$ cat src/rtl/dmem_lsu.sv
// dmem_lsu: load/store unit between the RV32I core data port and a
// handshaked word bus. It generates byte-lane strobes and lane-replicated
// store data, sign/zero-extends load data, rejects misaligned or illegal
// accesses, and stalls the core until the bus access completes.
// Optional bus watchdog: define DMEM_TIMEOUT_EN to abort after
// TIMEOUT_CYCLES bus-wait cycles.
module dmem_lsu #(
  parameter int unsigned TIMEOUT_CYCLES = 255
) (
  input  logic        clock,
  input  logic        reset,
  input  logic        mem_re,
  input  logic        mem_we,
  input  logic [2:0]  funct3,
  input  logic [31:0] addr,
  input  logic [31:0] wdata,
  output logic [31:0] rdata,
  output logic        stall,
  output logic        misalign,
  output logic        bus_err,
  output logic        bus_req,
  output logic        bus_we,
  output logic [31:0] bus_addr,
  output logic [3:0]  bus_wstrb,
  output logic [31:0] bus_wdata,
  input  logic [31:0] bus_rdata,
  input  logic        bus_ack
);

  typedef enum logic [1:0] {S_IDLE, S_BUSY, S_DONE} state_t;

  state_t      state;
  logic [2:0]  acc_f3;
  logic [1:0]  acc_off;

  logic        req;
  logic        is_store;
  logic        legal;
  logic        aligned;
  logic [3:0]  st_strb;
  logic [31:0] st_data;
  logic [7:0]  ld_byte;
  logic [15:0] ld_half;
  logic [31:0] ld_ext;
  logic        timeout_hit;

  // Core is held while a request waits in IDLE and for the whole bus wait
  assign stall = ((state == S_IDLE) & (mem_re | mem_we)) | (state == S_BUSY);

  // Decode request: a simultaneous load and store is treated as a store
  always_comb begin
    req      = mem_re | mem_we;
    is_store = mem_we;
    legal    = 1'b0;
    aligned  = 1'b1;
    case (funct3)
      3'b000: legal = 1'b1;
      3'b001: begin
        legal   = 1'b1;
        aligned = ~addr[0];
      end
      3'b010: begin
        legal   = 1'b1;
        aligned = (addr[1:0] == 2'b00);
      end
      3'b100: legal = ~is_store;
      3'b101: begin
        legal   = ~is_store;
        aligned = ~addr[0];
      end
      default: legal = 1'b0;
    endcase
  end

  // Store lane strobes and data replicated across all lanes of that size
  always_comb begin
    st_strb = 4'b1111;
    st_data = wdata;
    case (funct3[1:0])
      2'b00: begin
        st_strb = 4'b0001 << addr[1:0];
        st_data = {4{wdata[7:0]}};
      end
      2'b01: begin
        st_strb = 4'b0011 << {addr[1], 1'b0};
        st_data = {2{wdata[15:0]}};
      end
      default: begin
        st_strb = 4'b1111;
        st_data = wdata;
      end
    endcase
  end

  // Load lane select and extension from the latched size/offset
  always_comb begin
    ld_byte = bus_rdata[{acc_off, 3'b000} +: 8];
    ld_half = bus_rdata[{acc_off[1], 4'b0000} +: 16];
    case (acc_f3)
      3'b000:  ld_ext = {{24{ld_byte[7]}}, ld_byte};
      3'b100:  ld_ext = {24'h000000, ld_byte};
      3'b001:  ld_ext = {{16{ld_half[15]}}, ld_half};
      3'b101:  ld_ext = {16'h0000, ld_half};
      default: ld_ext = bus_rdata;
    endcase
  end

`ifdef DMEM_TIMEOUT_EN
  localparam int unsigned CNT_W = (TIMEOUT_CYCLES > 255) ? $clog2(TIMEOUT_CYCLES + 1) : 8;
  localparam logic [CNT_W-1:0] CNT_LAST = CNT_W'(TIMEOUT_CYCLES - 1);

  logic [CNT_W-1:0] wait_cnt;

  // Bus-wait counter: zero outside BUSY, counts BUSY cycles without ack
  always_ff @(posedge clock or posedge reset) begin
    if (reset) begin
      wait_cnt <= '0;
    end else if (state != S_BUSY) begin
      wait_cnt <= '0;
    end else if (!bus_ack) begin
      wait_cnt <= wait_cnt + CNT_W'(1);
    end
  end

  // Expiry on the cycle that would make the count reach TIMEOUT_CYCLES
  assign timeout_hit = (wait_cnt == CNT_LAST);
`else
  // Watchdog absent: BUSY waits indefinitely for the ack
  assign timeout_hit = 1'b0;

  // TIMEOUT_CYCLES is accepted but has no effect in this build
  if (TIMEOUT_CYCLES == 0) begin : g_timeout_unused
  end
`endif

  // Access sequencer: launch in IDLE, wait for ack in BUSY, one DONE cycle
  always_ff @(posedge clock or posedge reset) begin
    if (reset) begin
      state     <= S_IDLE;
      bus_req   <= 1'b0;
      bus_we    <= 1'b0;
      bus_wstrb <= 4'b0000;
      bus_addr  <= 32'h0;
      bus_wdata <= 32'h0;
      misalign  <= 1'b0;
      bus_err   <= 1'b0;
      rdata     <= 32'h0;
      acc_f3    <= 3'b000;
      acc_off   <= 2'b00;
    end else begin
      case (state)
        S_IDLE: begin
          misalign <= 1'b0;
          bus_err  <= 1'b0;
          if (req) begin
            if (legal && aligned) begin
              bus_req   <= 1'b1;
              bus_we    <= is_store;
              bus_addr  <= {addr[31:2], 2'b00};
              bus_wstrb <= is_store ? st_strb : 4'b0000;
              bus_wdata <= st_data;
              acc_f3    <= funct3;
              acc_off   <= addr[1:0];
              state     <= S_BUSY;
            end else begin
              misalign <= 1'b1;
              rdata    <= 32'h0;
              state    <= S_DONE;
            end
          end
        end
        S_BUSY: begin
          if (bus_ack) begin
            bus_req   <= 1'b0;
            bus_we    <= 1'b0;
            bus_wstrb <= 4'b0000;
            if (!bus_we) begin
              rdata <= ld_ext;
            end
            state <= S_DONE;
          end else if (timeout_hit) begin
            bus_req   <= 1'b0;
            bus_we    <= 1'b0;
            bus_wstrb <= 4'b0000;
            bus_err   <= 1'b1;
            rdata     <= 32'h0;
            state     <= S_DONE;
          end
        end
        S_DONE: begin
          misalign <= 1'b0;
          bus_err  <= 1'b0;
          state    <= S_IDLE;
        end
        default: state <= S_IDLE;
      endcase
    end
  end

endmodule

$ cat config.mk
export PLATFORM = asap7
export DESIGN_NAME = dmem_lsu
export DESIGN_NICKNAME = d
export VERILOG_FILES = /design/src/rtl/dmem_lsu.sv
export SDC_FILE = /design/constraint.sdc
export NUM_CORES = 1
export LEC_CHECK = 0
export BUFFER_PORTS_ARGS = -buffer_cell BUFx2_ASAP7_75t_R
export CORE_ASPECT_RATIO = 0.8
export CORE_MARGIN = 1
export CORE_UTILIZATION = 35
export CORNER = BC
export DETAILED_ROUTE_END_ITERATION = 6
export SETUP_SLACK_MARGIN = 20.0
export SKIP_CTS_REPAIR_TIMING = 1
export SYNTH_ARGS = -nofsm -noshare
export SYNTH_HDL_FRONTEND = slang
export SYNTH_SLANG_ARGS = --single-unit
$ cat constraint.sdc
# times in ps, capacitances in fF
create_clock -name clock -period 290 [get_ports clock]
set_input_delay 43.5 -clock clock [delete_from_list [all_inputs] [get_ports clock]]
set_output_delay 43.5 -clock clock [all_outputs]
set_load 2 [all_outputs]
==> results of run 1 <==
-- sequential cells by signal, indices dropped and copies added (netlist names) --
signal	flops
acc_f3	3
acc_off	2
bus_addr	30
bus_req	1
bus_wdata	32
bus_we	1
bus_wstrb	4
misalign	1
rdata	32
state	2
-- synthesized netlist by cell type --
master,number
BUFx4f_ASAP7_75t_R,1
OA211x2_ASAP7_75t_R,29
TIEHIx1_ASAP7_75t_R,1
AO32x1_ASAP7_75t_R,9
AOI21x1_ASAP7_75t_R,22
BUFx6f_ASAP7_75t_R,6
AND3x2_ASAP7_75t_R,1
BUFx3_ASAP7_75t_R,6
OA222x2_ASAP7_75t_R,1
INVx2_ASAP7_75t_R,1
DFFASRHQNx1_ASAP7_75t_R,108
AND3x1_ASAP7_75t_R,1
OR4x1_ASAP7_75t_R,2
AO22x1_ASAP7_75t_R,1
BUFx2_ASAP7_75t_R,33
OAI22x1_ASAP7_75t_R,31
NOR2x1_ASAP7_75t_R,1
AND2x4_ASAP7_75t_R,1
OR3x1_ASAP7_75t_R,9
OAI21x1_ASAP7_75t_R,7
AO221x1_ASAP7_75t_R,6
NOR2x2_ASAP7_75t_R,1
OR3x2_ASAP7_75t_R,1
AND2x2_ASAP7_75t_R,10
OR4x2_ASAP7_75t_R,1
AO21x1_ASAP7_75t_R,66
INVx1_ASAP7_75t_R,139
OA21x2_ASAP7_75t_R,78
OR2x2_ASAP7_75t_R,9
TIELOx1_ASAP7_75t_R,1
NAND2x1_ASAP7_75t_R,43
NAND2x2_ASAP7_75t_R,4
-- stage by stage --
| stage | hold slack (ps) | instances | power, mW | instance area, um^2 | util [%] |
|---|---|---|---|---|---|
| final | 1.38 | 1045 | 2.85 | 110 | 45.6 |
| after global routing | 0.171 | 1045 | 2.96 | 110 | 45.6 |
| after CTS | -16.9 | 1031 | 2.87 | 109 | 45.2 |
| after detailed placement | 38.4 | 1015 | 2.53 | 106 | 44.1 |
| after global placement | 38.2 | 1015 | 2.52 | 106 | 44.1 |
| after floorplan | 36.9 | 739 | 2.14 | 90.9 | - |
-- how the worst max path moves through the flow --
stage / to / slack [ps]
6_report: stall / 47
5_1_grt: stall / 40
4_1_cts: stall / 46
3_5_place_dp: bus_addr[29] / 56
3_3_place_gp: bus_wdata[0] / 60
2_1_floorplan: acc_f3[0] / 47
-- worst max-delay path, cell delays in order (launching register included) --
cell                     delay (ps)
DFFASRHQNx1_ASAP7_75t_R          51
OA211x2_ASAP7_75t_R              56
AO21x1_ASAP7_75t_R               23
BUFx2_ASAP7_75t_R                17
-- area by class of cell --
class / count / area share [%]
Tie cell: 111 / 4.42
Clock buffer: 11 / 1.26
Clock inverter: 5 / 1.09
Tap cell: 102 / 2.71
Inverter: 140 / 5.60
Sequential cell: 108 / 37.2
Multi-Input combinational cell: 334 / 31.9
Timing Repair Buffer: 234 / 15.8
-- kinds of logic after synthesis --
kind of cell / synth area share [%]
AOI/OAI and AO/OA: 31.6
buffers and inverters: 11.7
DFF: 47.5
other: 0.102
and+or+nand+nor: 9.04
-- power groups by stage --
stage,Clock [mW],Combinational [mW],Sequential [mW]
after floorplan,0,1.12,1.02
after global placement,0,1.48,1.04
after detailed placement,0,1.48,1.05
after CTS,0.358,1.48,1.03
after global routing,0.370,1.55,1.04
final,0.350,1.47,1.03
-- per-layer routing --
| layer | up-vias | share of wire (%) |
|---|---|---|
| M7 | - | 0 |
| M6 | 0 | 0 |
| M5 | 0 | 4.5 |
| M4 | 112 | 14 |
| M3 | 473 | 41 |
| M2 | 3752 | 40 |
| M1 | 2572 | - |
==> impl_metrics.sql, run 1 <==
INSERT INTO impl_metrics (metric_group, metric, value, unit) VALUES
('drt', 'num_vias', '6909', ''),
('drt', 'wl_m3', '919', 'um'),
('synthesis', 'post_synth_inst_count', '630', ''),
('setup_path', 'worst-r2r-setup-slack', '54', 'ps'),
('drt', 'post-route-drc-count', '0', ''),
('synthesis', 'ys_types', '32', ''),
('sta', 'setup_violations', '0', ''),
('floorplanning', 'io_pins', '209', ''),
('drt', 'routed_wirelength', '2220', 'um'),
('clock_network', 'ctsRootBufferMaster', 'BUFx4_ASAP7_75t_R', ''),
('setup_path', 'path_type_of_the_worst_setup_path', 'reg2out', ''),
('grt', 'first_global_vias', '6290', ''),
('floorplanning', 'floorplan.die_area', '313', 'um^2'),
('sta', 'finalClockSkew', '3.90', 'ps'),
('sta', 'drv_slew', '0', ''),
('finish', 'leading_cell_type_in_the_layout_fill_and_taps_excluded', 'BUFx2_ASAP7_75t_R', ''),
('sta', 'period_needed', '243', 'ps'),
('grt', 'grt_use_m2', '20.0', '%'),
('grt', 'gr-total-overflow', '0', ''),
('hold_path', 'min-delay-start', 'addr[26]', ''),
('pwr', 'seq_power_share', '36.1', '%'),
('floorplanning', 'core_area', '241', 'um^2'),
('synthesis', 'top_cell_type_by_total_area_after_synthesis', 'DFFASRHQNx1_ASAP7_75t_R', ''),
('placement', 'dpl_worst_slack', '55.7', 'ps'),
('pwr', 'comb_power_share', '51.7', '%'),
('placement', 'routabilityCongestion', '0.574', ''),
('status', 'status', 'finished clean', ''),
('setup_path', 'worst-path-max-fanout', '20', ''),
('setup_path', 'regToRegStartpoint', 'state[1]', ''),
('setup_path', 'timing.critical_path.from', 'state[1]', ''),
('pwr', 'leakage', '51.1', 'nW'),
('pwr', 'pwr-share-clk', '12.3', '%'),
('setup_path', 'worstReg2RegEnd', 'bus_addr[25]', ''),
('grt', 'maximum_number_of_pins_on_one_net_before_global_route_repair', '71', ''),
('floorplanning', 'fp.dieW', '19.5', 'um'),
('finish', 'multi_input_area', '35.0', 'um^2'),
('finish', 'n_fill_cell', '1351', ''),
('pwr', 'power_density', '26000', 'mW/mm^2'),
('setup_path', 'arrival_time_worst_endpoint', '199', 'ps'),
('finish', 'sequential_cell_area', '40.9', 'um^2'),
('clock_network', 'insertion_delay', '51', 'ps'),
('grt', 'globalRoutem3Util', '14.2', '%'),
('synthesis', 'synth_top_cell_area_share', '47.5', '%'),
('sta', 'hold_viol_final', '0', ''),
('hold_path', 'hold_path_depth', '2', ''),
('sta', 'min_setup_slack_post_route', '47.1', 'ps'),
('finish', 'design.final.nets', '1042', ''),
('clock_network', 'cts_inserted_buffers', '9', ''),
('finish', 'area_delta_synth_final', '27.6', '%'),
('hold_path', 'holdCritPathClass', 'in2reg', ''),
('drt', 'wl_per_cell', '2.13', 'um'),
('grt', 'gr-max-usage-layer', 'M2', ''),
('sta', 'fin_setup_tns', '0', 'ps'),
('flow_run', 'cap_viol_max_count', '0', ''),
('drt', 'detail_route.iter0.violations', '88', ''),
('synthesis', 'post_synthesis_register_bit_count', '108', ''),
('setup_path', 'worstSetupEndpointType', 'primary output', ''),
('clock_network', 'clkSlewWorstSetupHoldPaths', '29', 'ps'),
('floorplanning', 'start_util', '35.7', '%'),
('floorplanning', 'floorplan.rows', '51', ''),
('grt', 'grtUsagem4', '4.94', '%'),
('drt', 'route.layer.m2.wl', '898', 'um'),
('pwr', 'switching_power', '1.12', 'mW'),
('hold_path', 'whs_endpoint', 'bus_addr[26]', ''),
('sta', 'transition_time_at_the_pin_with_the_least_slew_margin', '177', 'ps'),
('clock_network', 'cts_tree', 'done', ''),
('grt', 'grt_first_pass_wirelength', '3360', 'um'),
('finish', 'final_layout_size_suffix_gt1_share', '41.1', '%'),
('drt', 'post_drt_via_cell_ratio', '6.61', ''),
('pwr', 'power_report.internal_total', '1.73', 'mW'),
('clock_network', 'max_clock_buf_depth', '2', '');
No activity file was read; power rests on OpenSTA's default activity.
==> inputs of run 2 (changes only) <==
==> constraint.sdc (replaced) <==
# times in ps, capacitances in fF
create_clock -name clock -period 210 [get_ports clock]
set_input_delay 31.5 -clock clock [delete_from_list [all_inputs] [get_ports clock]]
set_output_delay 31.5 -clock clock [all_outputs]
set_load 2 [all_outputs]
==> run 2 against run 1 <==
The flow now finishes with violations (negative setup slack). Hold slack better by 1.0 ps. Sequential share of layout area is 2.0 points lower. Die area stayed put. Critical path depth is 1 higher. Core utilization is 2.6 points higher. Sequential power is 37% higher. Final area is 5.7% higher. Non-clock buffer count is 70 higher. First-iteration DRC count grew to 2.6 times the previous value. Setup slack worse by 50 ps. Critical path type unchanged. Critical endpoint unchanged.
==> impl_metrics.sql, run 2 (synthesis gave the netlist of run 1 again) <==
INSERT INTO impl_metrics (metric_group, metric, value, unit) VALUES
('status', 'status', 'complete, but fails checks', ''),
('status', 'violations', 'negative setup slack', ''),
('grt', 'grt_first_pass_wirelength', '3420', 'um'),
('grt', 'maximum_number_of_pins_on_one_net_before_global_route_repair', '47', ''),
('finish', 'utilization', '48.2', '%'),
('setup_path', 'arrival_time_worst_endpoint', '181', 'ps'),
('finish', 'largest_registers', 'bus_wdata (32), rdata (32), bus_addr (30)', ''),
('drt', 'post-route-drc-count', '0', ''),
('sta', 'slew_headroom', '67.0', '%'),
('floorplanning', 'floorplan.die_area', '313', 'um^2'),
('sta', 'fin_worst_hold_slack', '2.40', 'ps'),
('drt', 'routed_wirelength', '2330', 'um'),
('floorplanning', 'io_pins', '209', ''),
('drt', 'num_vias', '7215', ''),
('sta', 'timing.fmax', '4710', 'MHz'),
('clock_network', 'h_tree_depth', '3', ''),
('sta', 'fin_setup_tns', '-2.48', 'ps'),
('setup_path', 'worst-path-max-fanout', '5', ''),
('finish', 'leading_cell_type_in_the_layout_fill_and_taps_excluded', 'BUFx2_ASAP7_75t_R', ''),
('drt', 'wl_per_cell', '2.08', 'um'),
('drt', 'detail_route.iter0.violations', '228', ''),
('flow_run', 'cap_viol_max_count', '0', ''),
('setup_path', 'worstSetupEndpointType', 'primary output', ''),
('finish', 'insertedDiodeCount', '0', ''),
('finish', 'area_delta_synth_final', '35.0', '%'),
('drt', 'route.layer.m2.wl', '939', 'um'),
('sta', 'period_needed', '212', 'ps'),
('placement', 'routabilityCongestion', '0.563', ''),
('grt', 'grt_usage', '8.60', '%'),
('hold_path', 'holdCritPathClass', 'in2reg', ''),
('sta', 'final_worst_path_period_share', '101', '%'),
('floorplanning', 'floorplan.rows', '51', ''),
('sta', 'setup_violations', '1', ''),
('finish', 'final_layout_size_suffix_gt1_share', '45.5', '%'),
('floorplanning', 'core_area', '241', 'um^2'),
('setup_path', 'required', '179', 'ps'),
('grt', 'first_global_vias', '6280', ''),
('placement', 'detailed_place_hpwl', '1720', 'um'),
('floorplanning', 'start_util', '35.7', '%'),
('placement', 'port_buffers', '205', ''),
('drt', 'post_drt_via_cell_ratio', '6.46', ''),
('floorplanning', 'die_height', '16.0', 'um'),
('floorplanning', 'fp.dieW', '19.5', 'um'),
('setup_path', 'path_type_of_the_worst_setup_path', 'reg2out', ''),
('clock_network', 'numClockSinks', '108', ''),
('pwr', 'power_density', '34700', 'mW/mm^2'),
('clock_network', 'cts_tree', 'done', ''),
('drt', 'wl_m3', '992', 'um'),
('drt', 'dr.max_layer_used', 'M5', ''),
('finish', 'mostFrequentLayoutCells', 'BUFx2_ASAP7_75t_R, INVx1_ASAP7_75t_R, DFFASRHQNx1_ASAP7_75t_R, TIEHIx1_ASAP7_75t_R, OA21x2_ASAP7_75t_R', ''),
('clock_network', 'ctsRootBufferMaster', 'BUFx4_ASAP7_75t_R', ''),
('sta', 'hold_viol_final', '0', ''),
('finish', 'design.final.nets', '1114', ''),
('drt', 'dr_wl_m4', '296', 'um'),
('clock_network', 'cts_inserted_buffers', '9', ''),
('clock_network', 'max_clock_buf_depth', '2', ''),
('pwr', 'irDropWorstVdd', '7630', 'uV'),
('sta', 'min_setup_slack_post_route', '-2.48', 'ps'),
('sta', 'rsz_0062_raised_after_global_routing', 'true', ''),
('drt', 'dr.pass1.iters', '4', ''),
('sta', 'transition_time_at_the_pin_with_the_least_slew_margin', '106', 'ps'),
('setup_path', 'worstSetupStartpointType', 'register', ''),
('clock_network', 'insertion_delay', '52', 'ps'),
('drt', 'drt_antenna_net_count', '0', ''),
('pwr', 'leakage', '57.1', 'nW'),
('clock_network', 'clkSlewWorstSetupHoldPaths', '27', 'ps'),
('sta', 'finalClockSkew', '4.55', 'ps'),
('finish', 'n_fill_cell', '1342', ''),
('sta', 'drv_slew', '0', ''),
('grt', 'gr-total-overflow', '0', '');
==> run 2: changes by cell type in the layout (fill, tap and decap cells not counted), moves of 2 or more <==
| cell | change |
|---|---|
| BUFx12_ASAP7_75t_R | -2 |
| INVx5_ASAP7_75t_R | +2 |
| BUFx2_ASAP7_75t_R | +42 |
| BUFx3_ASAP7_75t_R | +14 |
| BUFx6f_ASAP7_75t_R | +14 |
==> run 2: routing by layer <==
metal  vias up  track usage, %
M4         103            4.60
M3         512            14.6
M6           0               0
M2        3881            20.8
M5           0            2.71
M7           -               0
M1        2719               -
==> run 2: layout make-up <==
type / instances / area, um^2 / share of cell area [%]
clock buffers: 10 / 0.991 / 0.853
clock inverters: 6 / 1.09 / 0.941
inverters: 140 / 6.18 / 5.32
multi-input cells: 336 / 35.4 / 30.5
flip-flops and latches: 108 / 40.9 / 35.2
well taps: 102 / 2.97 / 2.56
tie cells: 111 / 4.86 / 4.18
repair buffers: 304 / 23.8 / 20.4
==> run 2: metrics by stage <==
| stage | setup WS (ps) | cell area, um^2 | instances | power, mW |
|---|---|---|---|---|
| after detailed placement | 13.4 | 108 | 1027 | 3.53 |
| final | -2.48 | 116 | 1117 | 4.04 |
| after global routing | -9.20 | 116 | 1117 | 4.19 |
| after global placement | 15.2 | 108 | 1027 | 3.53 |
| after floorplan | 21.1 | 90.9 | 739 | 2.96 |
| after CTS | -39.3 | 110 | 1043 | 3.96 |
==> run 2: power by group <==
| group | leakage (nW) | total, mW | internal, mW | switching (mW) |
|---|---|---|---|---|
| registers | 12.5 | 1.41 | 1.22 | 0.188 |
| logic | 43.3 | 2.19 | 1.09 | 1.11 |
| clock network | 1.27 | 0.436 | 0.137 | 0.299 |
| total | 57.1 | 4.04 | 2.44 | 1.59 |
==> run 2: critical path, cell delays in order (launching register included) <==
cell                     delay, ps
DFFASRHQNx1_ASAP7_75t_R         48
OA211x2_ASAP7_75t_R             36
BUFx6f_ASAP7_75t_R              15
AO21x1_ASAP7_75t_R              15
BUFx3_ASAP7_75t_R               14
==> run 2: final timing paths <==
kind	start	endpoint	slack, ps	cells past startpoint
min in group asynchronous	reset	acc_off[1]	7	3
max reg2reg	acc_off[1]	rdata[13]	13	6
min	bus_rdata[28]	rdata[28]	2	4
max in group asynchronous	reset	rdata[31]	138	4
min reg2reg	bus_req	bus_req	38	1
max	state[1]	stall	-2	4
==> inputs of run 3 (changes only) <==
--- a/config.mk
+++ b/config.mk
@@ -11,7 +11,6 @@
 export CORE_UTILIZATION = 35
 export CORNER = BC
 export DETAILED_ROUTE_END_ITERATION = 6
-export SETUP_SLACK_MARGIN = 20.0
 export SKIP_CTS_REPAIR_TIMING = 1
 export SYNTH_ARGS = -nofsm -noshare
 export SYNTH_HDL_FRONTEND = slang
==> run 3 against run 2 <==
The flow still finishes with violations (negative setup slack). Setup slack improved by 0.092 ps. Sequential power barely moved. Largest cell class unchanged. Power fell by 1.4%. Critical path depth did not move. Count of clock-buffer cells in the layout did not move. Hold slack barely moved. Combinational power fell by 2%. Sequential cell count did not move. Core utilization fell by 0.70 points. First-iteration DRC count fell by 1.8%. Die area did not move. Non-clock buffer count fell by 13.
==> impl_metrics.sql, run 3 (synthesis gave the netlist of run 1 again) <==
INSERT INTO impl_metrics (metric_group, metric, value, unit) VALUES
('flow_run', 'cap_viol_max_count', '0', ''),
('sta', 'fin_setup_tns', '-2.39', 'ps'),
('finish', 'final_layout_size_suffix_gt1_share', '44.5', '%'),
('finish', 'mostFrequentLayoutCells', 'BUFx2_ASAP7_75t_R, INVx1_ASAP7_75t_R, DFFASRHQNx1_ASAP7_75t_R, TIEHIx1_ASAP7_75t_R, OA21x2_ASAP7_75t_R', ''),
('sta', 'drv_slew', '0', ''),
('pwr', 'power_density', '34800', 'mW/mm^2'),
('finish', 'insertedDiodeCount', '0', ''),
('grt', 'grt_usage', '8.60', '%'),
('sta', 'period_needed', '212', 'ps'),
('setup_path', 'critical_path.cell_chain', 'OA211x2, BUFx6f, AO21x1, BUFx3', ''),
('setup_path', 'critical-path-max-stage-delay', '48', 'ps'),
('pwr', 'switching_share', '39.5', '%'),
('pwr', 'power_report.internal_total', '2.41', 'mW'),
('pwr', 'switching_power', '1.57', 'mW'),
('sta', 'hold_viol_final', '0', ''),
('placement', 'detailed_place_hpwl', '1720', 'um'),
('setup_path', 'arrival_time_worst_endpoint', '181', 'ps'),
('drt', 'drt_antenna_net_count', '0', ''),
('sta', 'rsz_0062_raised_after_global_routing', 'true', ''),
('sta', 'timing.fmax', '4710', 'MHz'),
('setup_path', 'worst-path-max-fanout', '5', ''),
('setup_path', 'path_type_of_the_worst_setup_path', 'reg2out', ''),
('drt', 'num_vias', '7156', ''),
('drt', 'route.layer.m2.wl', '926', 'um'),
('finish', 'largest_registers', 'bus_wdata (32), rdata (32), bus_addr (30)', ''),
('sta', 'setup_violations', '1', ''),
('finish', 'area_delta_synth_final', '33.0', '%'),
('floorplanning', 'io_pins', '209', ''),
('clock_network', 'cts_inserted_buffers', '9', ''),
('grt', 'maximum_number_of_pins_on_one_net_before_global_route_repair', '47', ''),
('grt', 'gr-total-overflow', '0', ''),
('grt', 'first_global_vias', '6280', ''),
('status', 'status', 'complete, but fails checks', ''),
('sta', 'transition_time_at_the_pin_with_the_least_slew_margin', '108', 'ps'),
('drt', 'dr.pass1.iters', '4', ''),
('finish', 'design.final.nets', '1099', ''),
('clock_network', 'numClockSinks', '108', ''),
('status', 'violations', 'negative setup slack', ''),
('finish', 'utilization', '47.5', '%'),
('sta', 'final_worst_path_period_share', '101', '%'),
('placement', 'routabilityCongestion', '0.563', ''),
('clock_network', 'insertion_delay', '52', 'ps'),
('drt', 'post_drt_via_cell_ratio', '6.49', ''),
('drt', 'wl_m3', '964', 'um'),
('floorplanning', 'core_area', '241', 'um^2'),
('sta', 'min_setup_slack_post_route', '-2.39', 'ps'),
('finish', 'leading_cell_type_in_the_layout_fill_and_taps_excluded', 'BUFx2_ASAP7_75t_R', ''),
('setup_path', 'required', '179', 'ps'),
('drt', 'dr_wl_m4', '288', 'um'),
('placement', 'port_buffers', '205', ''),
('setup_path', 'worstSetupEndpointType', 'primary output', ''),
('pwr', 'leakage', '55.0', 'nW'),
('pwr', 'irDropWorstVdd', '7600', 'uV'),
('pwr', 'comb_power_share', '53.7', '%'),
('floorplanning', 'start_util', '35.7', '%'),
('drt', 'routed_wirelength', '2280', 'um'),
('hold_path', 'holdCritPathClass', 'in2reg', ''),
('pwr', 'seq_power_share', '35.3', '%'),
('grt', 'grt_first_pass_wirelength', '3420', 'um'),
('clock_network', 'max_clock_buf_depth', '2', ''),
('clock_network', 'ctsRootBufferMaster', 'BUFx4_ASAP7_75t_R', ''),
('finish', 'n_fill_cell', '1339', ''),
('clock_network', 'h_tree_depth', '3', ''),
('drt', 'wl_per_cell', '2.07', 'um'),
('floorplanning', 'floorplan.rows', '51', ''),
('setup_path', 'worstSetupStartpointType', 'register', ''),
('floorplanning', 'floorplan.die_area', '313', 'um^2'),
('placement', 'dpl_worst_slack', '13.4', 'ps'),
('drt', 'detail_route.iter0.violations', '224', ''),
('floorplanning', 'fp.dieW', '19.5', 'um'),
('floorplanning', 'die_height', '16.0', 'um'),
('sta', 'slew_headroom', '66.3', '%'),
('pwr', 'pwr-share-clk', '11.0', '%'),
('setup_path', 'crit_path_top_delay_cell', 'DFFASRHQNx1_ASAP7_75t_R', ''),
('clock_network', 'cts_tree', 'done', ''),
('sta', 'finalClockSkew', '4.69', 'ps'),
('drt', 'post-route-drc-count', '0', ''),
('clock_network', 'clkSlewWorstSetupHoldPaths', '27', 'ps'),
('setup_path', 'worst-r2r-setup-slack', '7', 'ps');
run 3: stage by stage:
stage	instance area [um^2]	hold slack, ps	std cells	power (mW)
after floorplan	90.9	35.1	739	2.96
after global placement	108	38.3	1027	3.53
after detailed placement	108	38.5	1027	3.53
after CTS	110	-11.3	1043	3.96
after global routing	115	0.0138	1102	4.13
final	115	2.40	1102	3.98
run 3: layer usage:
layer  global-route usage, %  up-vias  share of wire [%]
M7                         0        -                  0
M6                         0        0                  0
M5                      2.71        0                4.3
M4                      4.60      103                 13
M3                      14.6      508                 42
M2                      20.8     3859                 41
M1                         -     2686                  -
run 3: path summary, 6_finish.rpt:
kind	to	startpoint	cells past startpoint
worst min-delay path	bus_addr[6]	addr[6]	3
worst max-delay path	stall	state[1]	4
worst max register to register	rdata[24]	state[0]	5
worst min register to register	bus_req	bus_req	1
max in group asynchronous	rdata[31]	reset	4
min in group asynchronous	acc_off[1]	reset	3
run 3: power groups by stage:
stage | Clock [mW] | Combinational (mW) | Sequential (mW)
final | 0.436 | 2.14 | 1.41
after global routing | 0.462 | 2.24 | 1.43
after CTS | 0.443 | 2.10 | 1.41
after detailed placement | 0 | 2.10 | 1.43
after global placement | 0 | 2.10 | 1.43
after floorplan | 0 | 1.55 | 1.41
run 3: cell type report:
cell class	count	area (um^2)	share of cell area (%)
sequential	108	40.9	35.7
inverter	140	6.15	5.37
multi-input combinational	334	35.0	30.6
tie	111	4.86	4.24
tap	102	2.97	2.60
clock inverter	6	1.09	0.955
timing repair buffer	291	22.5	19.7
clock buffer	10	0.991	0.865
run 3: worst max-delay path, delay by kind of cell (launching register included):
family                 cells  cell delay (ps)
AOI/OAI and AO/OA          2               51
DFF                        1               48
buffers and inverters      2               30
